--- config.mk ---
export PLATFORM = ihp-sg13g2
export DESIGN_NAME = bus_arbiter_rr_flat
export DESIGN_NICKNAME = d
export VERILOG_FILES = /design/src/rtl/bus_arbiter_rr_if.sv /design/src/rtl/bus_arbiter_rr.sv /design/src/flat_wrapper.sv
export SDC_FILE = /design/constraint.sdc
export NUM_CORES = 1
export LEC_CHECK = 0
export BUFFER_PORTS_ARGS = -buffer_cell sg13g2_buf_2
export CORE_AREA = 20 20 135 183
export CTS_CLUSTER_DIAMETER = 120
export DETAILED_ROUTE_END_ITERATION = 6
export DIE_AREA = 0 0 155 203
export MAX_ROUTING_LAYER = Metal4
export PLACE_DENSITY = 0.83
export SLEW_MARGIN = 20
export SYNTH_ARGS = -nofsm -noshare
export SYNTH_HDL_FRONTEND = slang
export SYNTH_SLANG_ARGS = --single-unit
--- constraint.sdc ---
create_clock -name clk -period 5.9 [get_ports clk]
set_clock_uncertainty 0.2 [all_clocks]
set_input_delay 1.77 -clock clk [delete_from_list [all_inputs] [get_ports clk]]
set_output_delay 1.77 -clock clk [all_outputs]
set_load 0.03 [all_outputs]
--- src/rtl/bus_arbiter_rr_if.sv ---
// ---------------------------------------------------------------------------
// bus_arbiter_rr_if
//   Bundle of the signals between the bus masters and the round-robin bus
//   arbiter.
//   Signals:
//     req      [7:0]            request per master, req[i] = master i
//     bus_in   [8*BUS_WIDTH]    packed master data, slice i = [i*BUS_WIDTH +: BUS_WIDTH]
//     ctrl_in  [8*CTRL_WIDTH]   packed master ctrl, same packing as bus_in
//     ack      [7:0]            registered one-hot grant
//     bus_out  [BUS_WIDTH]      data of the granted master, else 0
//     ctrl_out [CTRL_WIDTH]     ctrl of the granted master, else 0
//     busy                      high while a master owns the bus
//     owner    [2:0]            index of the current or last owner
//     timeout                   one-cycle pulse when a grant is force-released
//   Modports:
//     master - the requesting side (drives req/bus_in/ctrl_in)
//     slave  - the arbiter side
// ---------------------------------------------------------------------------
interface bus_arbiter_rr_if #(
  parameter int BUS_WIDTH  = 32,
  parameter int CTRL_WIDTH = 8
);
  logic [7:0]              req;
  logic [8*BUS_WIDTH-1:0]  bus_in;
  logic [8*CTRL_WIDTH-1:0] ctrl_in;
  logic [7:0]              ack;
  logic [BUS_WIDTH-1:0]    bus_out;
  logic [CTRL_WIDTH-1:0]   ctrl_out;
  logic                    busy;
  logic [2:0]              owner;
  logic                    timeout;

  modport master (
    output req, bus_in, ctrl_in,
    input  ack, bus_out, ctrl_out, busy, owner, timeout
  );

  modport slave (
    input  req, bus_in, ctrl_in,
    output ack, bus_out, ctrl_out, busy, owner, timeout
  );
endinterface

--- src/rtl/bus_arbiter_rr.sv ---
// ---------------------------------------------------------------------------
// bus_arbiter_rr
//   Round-robin arbiter and data/control mux for the shared system bus.
//   Eight masters raise req; one at a time is granted with a registered
//   one-hot ack and its data/ctrl slices are driven onto the bus. A tenure
//   limit force-releases an owner that has held the bus for MAX_HOLD cycles
//   while someone else is waiting. Every hand-over goes through a one-cycle
//   RELEASE gap with the bus idle.
//   Ports:
//     clk    - system clock, rising edge
//     reset  - asynchronous, active-low
//     bus    - bus_arbiter_rr_if.slave (req, bus_in, ctrl_in in;
//              ack, bus_out, ctrl_out, busy, owner, timeout out)
//   Parameters:
//     BUS_WIDTH  - width of each master data slice and of bus_out
//     CTRL_WIDTH - width of each master ctrl slice and of ctrl_out
//     MAX_HOLD   - max grant cycles while another master requests (>= 2)
//     CNT_WIDTH  - tenure counter width, must hold MAX_HOLD
// ---------------------------------------------------------------------------
module bus_arbiter_rr #(
  parameter int BUS_WIDTH  = 32,
  parameter int CTRL_WIDTH = 8,
  parameter int MAX_HOLD   = 64,
  parameter int CNT_WIDTH  = 7
) (
  input  logic             clk,
  input  logic             reset,
  bus_arbiter_rr_if.slave  bus
);

  localparam logic [1:0] S_IDLE    = 2'd0;
  localparam logic [1:0] S_GRANT   = 2'd1;
  localparam logic [1:0] S_RELEASE = 2'd2;

  localparam logic [CNT_WIDTH-1:0] HOLD_LAST = CNT_WIDTH'(MAX_HOLD - 1);

  logic [1:0]           state_q,   state_d;
  logic [7:0]           ack_q,     ack_d;
  logic [2:0]           owner_q,   owner_d;
  logic [2:0]           ptr_q,     ptr_d;
  logic [CNT_WIDTH-1:0] tenure_q,  tenure_d;
  logic                 timeout_q, timeout_d;

  logic [2:0] win;
  logic       others_req;
  logic       busy;

  // First requester found walking ascending from p with wrap-around.
  // The loop runs from the farthest position back to p so the last hit,
  // i.e. the nearest one to p, is the one returned.
  function automatic logic [2:0] rr_pick(input logic [7:0] r, input logic [2:0] p);
    logic [2:0] idx;
    rr_pick = p;
    for (int k = 7; k >= 0; k--) begin
      idx = p + k[2:0];
      if (r[idx]) rr_pick = idx;
    end
  endfunction

  assign win        = rr_pick(bus.req, ptr_q);
  assign others_req = |(bus.req & ~(8'h01 << owner_q));
  assign busy       = (state_q == S_GRANT);

  always_comb begin
    state_d   = state_q;
    ack_d     = ack_q;
    owner_d   = owner_q;
    ptr_d     = ptr_q;
    tenure_d  = tenure_q;
    timeout_d = 1'b0;
    case (state_q)
      // ptr_q already points past the last owner when coming from RELEASE
      S_IDLE, S_RELEASE: begin
        if (|bus.req) begin
          state_d  = S_GRANT;
          ack_d    = 8'h01 << win;
          owner_d  = win;
          tenure_d = '0;
        end else begin
          state_d = S_IDLE;
          ack_d   = '0;
        end
      end
      S_GRANT: begin
        if (!bus.req[owner_q]) begin
          // Voluntary drop wins over a simultaneous timeout.
          state_d = S_RELEASE;
          ack_d   = '0;
          ptr_d   = owner_q + 3'd1;
        end else if ((tenure_q == HOLD_LAST) && others_req) begin
          state_d   = S_RELEASE;
          ack_d     = '0;
          ptr_d     = owner_q + 3'd1;
          timeout_d = 1'b1;
        end else if (tenure_q != HOLD_LAST) begin
          tenure_d = tenure_q + 1'b1;
        end
      end
      default: begin
        state_d = S_IDLE;
        ack_d   = '0;
      end
    endcase
  end

  always_ff @(posedge clk or negedge reset) begin
    if (!reset) begin
      state_q   <= S_IDLE;
      ack_q     <= '0;
      owner_q   <= '0;
      ptr_q     <= '0;
      tenure_q  <= '0;
      timeout_q <= 1'b0;
    end else begin
      state_q   <= state_d;
      ack_q     <= ack_d;
      owner_q   <= owner_d;
      ptr_q     <= ptr_d;
      tenure_q  <= tenure_d;
      timeout_q <= timeout_d;
    end
  end

  // Data mux follows the registered owner; the bus reads zero outside GRANT,
  // which also clears it asynchronously when reset forces state to IDLE.
  always_comb begin
    bus.bus_out  = '0;
    bus.ctrl_out = '0;
    if (busy) begin
      bus.bus_out  = bus.bus_in[owner_q*BUS_WIDTH +: BUS_WIDTH];
      bus.ctrl_out = bus.ctrl_in[owner_q*CTRL_WIDTH +: CTRL_WIDTH];
    end
  end

  assign bus.ack     = ack_q;
  assign bus.busy    = busy;
  assign bus.owner   = owner_q;
  assign bus.timeout = timeout_q;

endmodule

--- src/flat_wrapper.sv ---
// flat-port wrapper written by rule: the top's interface ports become plain ports
module bus_arbiter_rr_flat 
#(
  parameter int BUS_WIDTH  = 32,
  parameter int CTRL_WIDTH = 8,
  parameter int MAX_HOLD   = 64,
  parameter int CNT_WIDTH  = 7
)
  (clk, reset, bus_req, bus_bus_in, bus_ctrl_in, bus_ack, bus_bus_out, bus_ctrl_out, bus_busy, bus_owner, bus_timeout);
  bus_arbiter_rr_if #(.BUS_WIDTH(BUS_WIDTH), .CTRL_WIDTH(CTRL_WIDTH)) bus_i ();
  input  logic clk;
  input  logic reset;
  input wire logic [$bits(bus_i.req)-1:0] bus_req;
  input wire logic [$bits(bus_i.bus_in)-1:0] bus_bus_in;
  input wire logic [$bits(bus_i.ctrl_in)-1:0] bus_ctrl_in;
  output wire logic [$bits(bus_i.ack)-1:0] bus_ack;
  output wire logic [$bits(bus_i.bus_out)-1:0] bus_bus_out;
  output wire logic [$bits(bus_i.ctrl_out)-1:0] bus_ctrl_out;
  output wire logic [$bits(bus_i.busy)-1:0] bus_busy;
  output wire logic [$bits(bus_i.owner)-1:0] bus_owner;
  output wire logic [$bits(bus_i.timeout)-1:0] bus_timeout;
  assign bus_i.req = bus_req;
  assign bus_i.bus_in = bus_bus_in;
  assign bus_i.ctrl_in = bus_ctrl_in;
  assign bus_ack = bus_i.ack;
  assign bus_bus_out = bus_i.bus_out;
  assign bus_ctrl_out = bus_i.ctrl_out;
  assign bus_busy = bus_i.busy;
  assign bus_owner = bus_i.owner;
  assign bus_timeout = bus_i.timeout;
  bus_arbiter_rr #(.BUS_WIDTH(BUS_WIDTH), .CTRL_WIDTH(CTRL_WIDTH), .MAX_HOLD(MAX_HOLD), .CNT_WIDTH(CNT_WIDTH)) u_core (.clk(clk), .reset(reset), .bus(bus_i));
endmodule
---- After elaboration in Yosys (flattened, before gate mapping) ----
Cells that the tools add are included.
W data, S select, Z words.
storage, ports and cells
  register bits ........................... 24
  latch bits .............................. 0
  bits in writable memories ............... 0
  bits in read-only memories .............. 0
  input bits .............................. 330
  output and inout port bits .............. 53
  word-level logic and storage cells ...... 95
  memories ................................ 0
cells by class
  $add $sub $neg .......................... 9
  $mul .................................... 0
  div/mod/pow operators ................... 0
  order comparisons ....................... 9
  eq/ne operators ......................... 10
  shifts and indexed selects .............. 4
  multiplexer cells ....................... 46
  bitwise logic cells ..................... 2
  reduce and logical (&&, ||, !) cells .... 9
operators by type and width
  cell                   number
  $shiftx A256 B9 Y32    1
  $shiftx A64 B7 Y8      1
  $lt A3 B4 Y1 const B   9
  $mux W32               1
  $mux W8                4
  $mux W3                10
  $mux W7                4
  $bmux W1 S3            9
  $pmux W8 S2            1
  $reduce_or A8 Y1       2
  $shl A1 B3 Y8 const A  2
  $pmux W7 S2            1
  $mux W1                13
  $add A3 B3 Y3 const B  4
  $and A8 B8 Y8          1
  $not A8 Y8             1
  $add A7 B1 Y7 const B  1
  $eq A7 B6 Y1 const B   1
  $ne A7 B6 Y1 const B   1
  $add A3 B1 Y3 const B  2
  $add A3 B2 Y3 const B  2
  $ne A2 B1 Y1 const B   3
  $reduce_and A5 Y1      1
  $mux W2                2
  10 further kinds       12

---- Logic depth before layout (Yosys ltp) ----
Gate-level depths: netlist (run 1).
  depth in word-level cells ............... 14
  mapped depth ............................ 10
  gate-level depth less buffers ........... 8

---- Worst setup path before layout (run 1) ----
Ideal clock, no wire load.
  path kind ............................... input to output
  from .................................... input port bus_bus_in[45]
  to ...................................... output port bus_bus_out[13]
  arrival ................................. 2202 ps
  slack ................................... 1728 ps
  stages .................................. 3
  buffers on the path ..................... 0
  cell sequence ........................... mux4_1 nand2_1 a21oi_1
on the way
  cells in the longest elaborated chain, start to end .. 2
ends and longest elaborated chain
  item                 RTL line               text
  start, declared      flat_wrapper.sv:14     input wire logic [$bits(bus_i.bus_in)-1:0] bus_bus_in;
  $shiftx A256 B9 Y32  bus_arbiter_rr.sv:130  bus.bus_out = bus.bus_in[owner_q*BUS_WIDTH +: BUS_WIDTH];
  $mux W32             bus_arbiter_rr.sv:129  if (busy) begin
  end, declared        flat_wrapper.sv:17     output wire logic [$bits(bus_i.bus_out)-1:0] bus_bus_out;
No other way between the ends.

---- Final worst setup path (run 1) ----
  from .................................... input port bus_bus_in[99]
  to ...................................... output port bus_bus_out[3]
The elaborated chain is that of the path after synthesis.

==> results.json, run 1 <==
{
  "routed_via_density": 6.37,
  "yosysTopAreaCell": "mux4_1",
  "remaining_drc_errors": 0,
  "hp-class": "reg2reg",
  "start_util_pct": 44.4,
  "hold_viol": 0,
  "final_antenna_net_count": 0,
  "fp.coreArea_mm2": 0.0182,
  "cellPowerDensity_mw_per_mm2": 202,
  "grt-ovfl-total": 0,
  "reg2reg_depth": 9,
  "rsz0062_at_grt": "false",
  "hold_end": "u_core.tenure_q[6]",
  "insertion_delay_ns": 0.14,
  "cts_root_buf": "buf_8",
  "drv_cap": 0,
  "cts_buffer_depth": 2,
  "dr.pass1.iters": 4,
  "n_fill_cell": 962,
  "dp_hpwl_um": 31100,
  "chipWidth_um": 155,
  "regToRegSetupSlack_ns": 3.72,
  "cp_data_required_time_ns": 3.93,
  "critical_path_arrival_ns": 2.41,
  "layout.nets": 1223,
  "p_leak_nw": 501,
  "antenna_found_initial": 0,
  "cts_resized": 0,
  "finalPower_mw": 2.33,
  "portBuffers": 382,
  "area_growth_syn_to_layout_pct": 42.7,
  "grt_use_total_pct": 19.9,
  "seq_area_frac_synth_pct": 14.5,
  "fin_crit_ns": 4.38,
  "syn_avg_cell_area_um2": 16.5,
  "setup_viol": 0,
  "io_pins": 383,
  "endpoint_kind": "output port",
  "synthCells": 489,
  "cts_tree": "built",
  "peakVddDrop_v": 0.00404,
  "clk_transition_reported_paths_ns": 0.03,
  "critPathKind": "in2out",
  "maxSlewHeadroom_pct": 83.8,
  "tapCellCount": 0,
  "ys_top_cells_by_count": "nand2_1 (101), mux4_1 (87), a21oi_1 (56), o21ai_1 (33), buf_1 (30)",
  "detail_route.wl_per_cell_um": 38.6,
  "globalplace.congestion": 0.979,
  "synthTopCellsByArea": "mux4_1 (41%), dfrbpq_1 (15%), nand2_1 (9.1%)",
  "holdBufCountCts": 0,
  "syn-num-nets": 819,
  "reg2reg_to": "u_core.bus.ack[1]",
  "yosysUniqueCellTypes": 31,
  "drv_fanout": 0,
  "synth-seq-cells": 24,
  "tns_ns": 0,
  "die_y_um": 203,
  "yosysMostFrequentCell": "nand2_1",
  "syn_area_mm2": 0.00809,
  "die_area_mm2": 0.0315,
  "fin_crit_sh_pct": 74.2,
  "synth_top_area_share_pct": 41.0,
  "std_cell_rows": 42,
  "antenna_cells": 0,
  "grt_pass1_vias": 5604,
  "clkSinkCount": 24,
  "final_max_slew_viol_count": 0,
  "grt_max_degree": 9,
  "postCtsSetupRepairBufs": 0,
  "synth_warnings": 1,
  "synth-main-ff-cell": "dfrbpq_1",
  "ctsHtreeMaxLevel": 2,
  "cts_buffers": 5,
  "holdPathStages": 1,
  "grt_pass1_wl_um": 48200,
  "holdWs_ns": 0.0746,
  "layout-drive-gt1-share_pct": 44.9,
  "hold_start": "u_core.tenure_q[6]",
  "path_max_fanout": 1,
  "startpoint_type": "primary input",
  "regToRegStartpoint": "u_core.ptr_q[1]",
  "tightestPinTransition_ns": 0.406,
  "drt-total-wl_um": 34400,
  "dr_total_vias": 5674,
  "drt_iter0_drc": 546,
  "status": "finished clean",
  "fmax_mhz": 228
}
## sequential cells by signal, indices dropped and copies added (netlist names)
| register | cells |
|---|---|
| u_core.state_q | 2 |
| u_core.tenure_q | 7 |
| u_core.bus.ack | 8 |
| u_core.ptr_q | 3 |
| u_core.bus.owner | 3 |
| u_core.bus.timeout | 1 |
## placed cells by master (no fill, tap or decap)
master | synthesis | routed
o21ai_1 | 33 | 33
xnor2_1 | 3 | 3
xor2_1 | 1 | 1
nand2b_1 | 10 | 10
inv_1 | 9 | 9
nor3_1 | 14 | 14
nor2b_1 | 7 | 7
nor2_1 | 15 | 15
a22oi_1 | 5 | 5
and4_1 | 1 | 1
mux2_1 | 13 | 13
mux4_1 | 87 | 87
inv_2 | 3 | 3
nand4_1 | 1 | 1
mux2_2 | 6 | 6
a21o_1 | 8 | 8
a21oi_1 | 56 | 56
nand3_1 | 10 | 10
nand2_1 | 101 | 101
buf_1 | 30 | 70
and2_1 | 10 | 10
dfrbpq_1 | 24 | 24
buf_2 | 12 | 383
nor2_2 | 2 | 2
nor4_1 | 5 | 5
a221oi_1 | 3 | 3
or2_1 | 5 | 5
a21oi_2 | 1 | 1
buf_8 | 9 | 5
## stage by stage
step	std cells	area [um2]	setup slack (ns)	utilization, %
6_report	891	11500	1.52	63.4
5_1_grt	891	11500	1.46	63.4
4_1_cts	891	11500	1.50	63.4
3_5_place_dp	886	11400	1.51	62.8
3_3_place_gp	886	11400	1.53	62.8
2_1_floorplan	489	8090	1.73	-
## kinds of logic (layout without fill, tap and decap cells)
kind of cell / Yosys count / in the layout / share of synthesized area [%]
compound gates: 106 / 106 / 12.6
xor+xnor: 4 / 4 / 0.718
buf+inv: 68 / 470 / 8.81
flops: 24 / 24 / 14.5
mux: 106 / 106 / 45.4
simple gates: 181 / 181 / 17.9
## layer usage
layer | wire length, um | GRT usage, % | part of all wire (%)
Metal5 | 0 | - | 0
Metal4 | 2470 | 1.50 | 7.2
Metal3 | 16000 | 22.7 | 46
Metal2 | 16000 | 34.6 | 46
## area by class of cell
cell class | count | area (um2) | area share [%]
Clock buffer | 5 | 118 | 1.02
Sequential cell | 24 | 1180 | 10.2
Multi-Input combinational cell | 397 | 6200 | 53.7
Inverter | 12 | 70.8 | 0.613
Timing Repair Buffer | 453 | 3980 | 34.5
## critical path: stages
cell	delay, ns
buf_2	0.06
mux4_1	0.16
nand2_1	0.07
a21oi_1	0.17
buf_2	0.17
## worst max path at each step
stage / slack (ns) / to / startpoint
final: 1.52 / bus_bus_out[3] / bus_bus_in[99]
after global placement: 1.53 / bus_bus_out[7] / bus_bus_in[71]
after CTS: 1.50 / bus_bus_out[8] / bus_bus_in[40]
after detailed placement: 1.51 / bus_bus_out[8] / bus_bus_in[232]
after global routing: 1.46 / bus_bus_out[8] / bus_bus_in[232]
after floorplan: 1.73 / bus_bus_out[13] / bus_bus_in[45]
## power breakdown
| group | total, mW | switching [mW] | internal (mW) |
|---|---|---|---|
| Clock | 0.101 | 0.0384 | 0.0624 |
| Combinational | 1.90 | 0.950 | 0.954 |
| Sequential | 0.328 | 0.0352 | 0.293 |
No activity file was read; power rests on OpenSTA's default activity.
==> run 2: changes to the inputs <==
clock period = 4.4 ns   (was 5.9 ns; I/O delays follow)
==> run 2 against run 1 <==
Cell count is 0.34% higher; worst hold slack got worse by 0.00064 ns; setup slack lost 0.59 ns; non-clock buffer count up 3; wire length is 1.1% lower; via count shrank 1.5%; final area rose by 0.19%; combinational power is 34% higher; utilization is 0.12 points higher; clock power grew 33%; sequential power grew 37%; critical path depth is the same.
==> results.json, run 2 (synthesis gave the netlist of run 1 again) <==
{
  "status": "finished clean",
  "layout-drive-gt1-share_pct": 44.7,
  "fp.coreArea_mm2": 0.0182,
  "dr.pass1.iters": 4,
  "remaining_drc_errors": 0,
  "antenna_cells": 0,
  "fin_crit_ns": 3.47,
  "drv_cap": 0,
  "cp_data_required_time_ns": 2.88,
  "cp_top_family": "buffers and inverters",
  "endpoint_kind": "output port",
  "layout.nets": 1226,
  "timing.final.ws_setup_ns": 0.934,
  "dp_hpwl_um": 30500,
  "grt-ovfl-total": 0,
  "globalplace.congestion": 0.977,
  "critPathKind": "in2out",
  "n_fill_cell": 983,
  "peakVddDrop_v": 0.00545,
  "fmax_mhz": 289,
  "grt_max_degree": 9,
  "dr_total_vias": 5591,
  "ctsHtreeMaxLevel": 2,
  "holdBufCountCts": 0,
  "path_cells": "buf_2, mux4_1, nand2_1, a21oi_1, buf_2",
  "rsz0062_at_grt": "false",
  "max_stage_delay_ns": 0.18,
  "critPathBufInv": 2,
  "setup_viol": 0,
  "fin_crit_sh_pct": 78.8,
  "cts_buffers": 5,
  "critical_path_arrival_ns": 1.95,
  "mostFrequentLayoutCell": "buf_2",
  "p_leak_nw": 496,
  "chipWidth_um": 155,
  "wl_metal3_um": 16000,
  "antenna_found_initial": 0,
  "grt_pass1_wl_um": 47700,
  "drt_iter0_drc": 506,
  "std_cell_rows": 42,
  "clk_transition_reported_paths_ns": 0.03,
  "tightestPinTransition_ns": 0.398,
  "cts_resized": 0,
  "final_cell_mix": "buf_2 (383), nand2_1 (101), mux4_1 (87)",
  "hold_viol": 0,
  "cp_common_cell": "buf_2",
  "final_antenna_net_count": 0,
  "cts_buffer_depth": 2,
  "wl_metal4_um": 2060,
  "grt_use_total_pct": 19.7,
  "dp_slack_ns": 0.951,
  "clkSinkCount": 24,
  "cts_root_buf": "buf_8",
  "metal2_length_um": 16000,
  "die_y_um": 203,
  "hp-class": "reg2reg",
  "io_pins": 383,
  "insertion_delay_ns": 0.14,
  "tns_ns": 0,
  "multiInputGateArea_mm2": 0.00620,
  "cp_slowest_cell": "buf_2",
  "drv_fanout": 0,
  "cts_tree": "built",
  "register_area_mm2": 0.00118,
  "grt_pass1_vias": 5683,
  "final_max_slew_viol_count": 0,
  "area_growth_syn_to_layout_pct": 43.0,
  "routed_via_density": 6.25,
  "detail_route.wl_per_cell_um": 38.1,
  "drt-total-wl_um": 34000,
  "largest_register_ffs": 8,
  "tapCellCount": 0,
  "path_max_fanout": 1,
  "maxSlewHeadroom_pct": 84.1,
  "start_util_pct": 44.4,
  "postCtsSetupRepairBufs": 0,
  "startpoint_type": "primary input",
  "portBuffers": 382,
  "die_area_mm2": 0.0315,
  "cellPowerDensity_mw_per_mm2": 270
}
==> run 2: changes by cell type in the layout (fill, tap and decap cells not counted), sizes merged <==
cell  previous run  this run
buf            458       461
==> run 2: stage by stage <==
| step | utilization, % | area, um2 | hold WS (ns) | std cells | total power [mW] |
|---|---|---|---|---|---|
| after global routing | 63.5 | 11600 | 0.0894 | 894 | 3.30 |
| after CTS | 63.5 | 11600 | 0.0767 | 894 | 3.11 |
| after global placement | 62.9 | 11500 | 0.0663 | 889 | 2.94 |
| after detailed placement | 62.9 | 11500 | 0.0701 | 889 | 2.97 |
| final | 63.5 | 11600 | 0.0740 | 894 | 3.13 |
| after floorplan | - | 8090 | 0.0568 | 489 | 2.41 |
==> run 2: worst register-to-register path, stage by stage, from the launching register on <==
cell and delay [ns]:
dfrbpq_1 0.29, buf_1 0.25, mux2_2 0.26, mux2_1 0.13
a221oi_1 0.25, or2_1 0.13, nand3_1 0.12, xnor2_1 0.19
nand2b_1 0.14, o21ai_1 0.10
==> run 2: path summary, 6_finish.rpt <==
kind	start	to	slack, ns	cells past startpoint
worst max-delay path	bus_bus_in[71]	bus_bus_out[7]	0.93	5
worst min-delay path	u_core.tenure_q[6]	u_core.tenure_q[6]	0.07	1
worst max register to register	u_core.ptr_q[1]	u_core.bus.ack[4]	2.22	9
worst min register to register	u_core.tenure_q[6]	u_core.tenure_q[6]	0.07	1
max in group asynchronous	reset	u_core.ptr_q[2]	2.34	3
min in group asynchronous	reset	u_core.tenure_q[1]	1.18	1
==> run 2: metal layers <==
metal	share of wire, %	global-route usage, %
Metal2	47	33.6
Metal3	47	22.9
Metal4	6.1	1.51
Metal5	0	-
==> run 2: final cells by class <==
type,count,area share [%]
Multi-Input combinational cell,397,53.6
Timing Repair Buffer,456,34.6
Sequential cell,24,10.2
Clock buffer,5,1.02
Inverter,12,0.612
==> run 2: report_power, final <==
part	total [mW]	switching (mW)	internal, mW
clock	0.134	0.0502	0.0837
combinational	2.54	1.26	1.28
sequential	0.450	0.0569	0.393
total	3.13	1.37	1.76
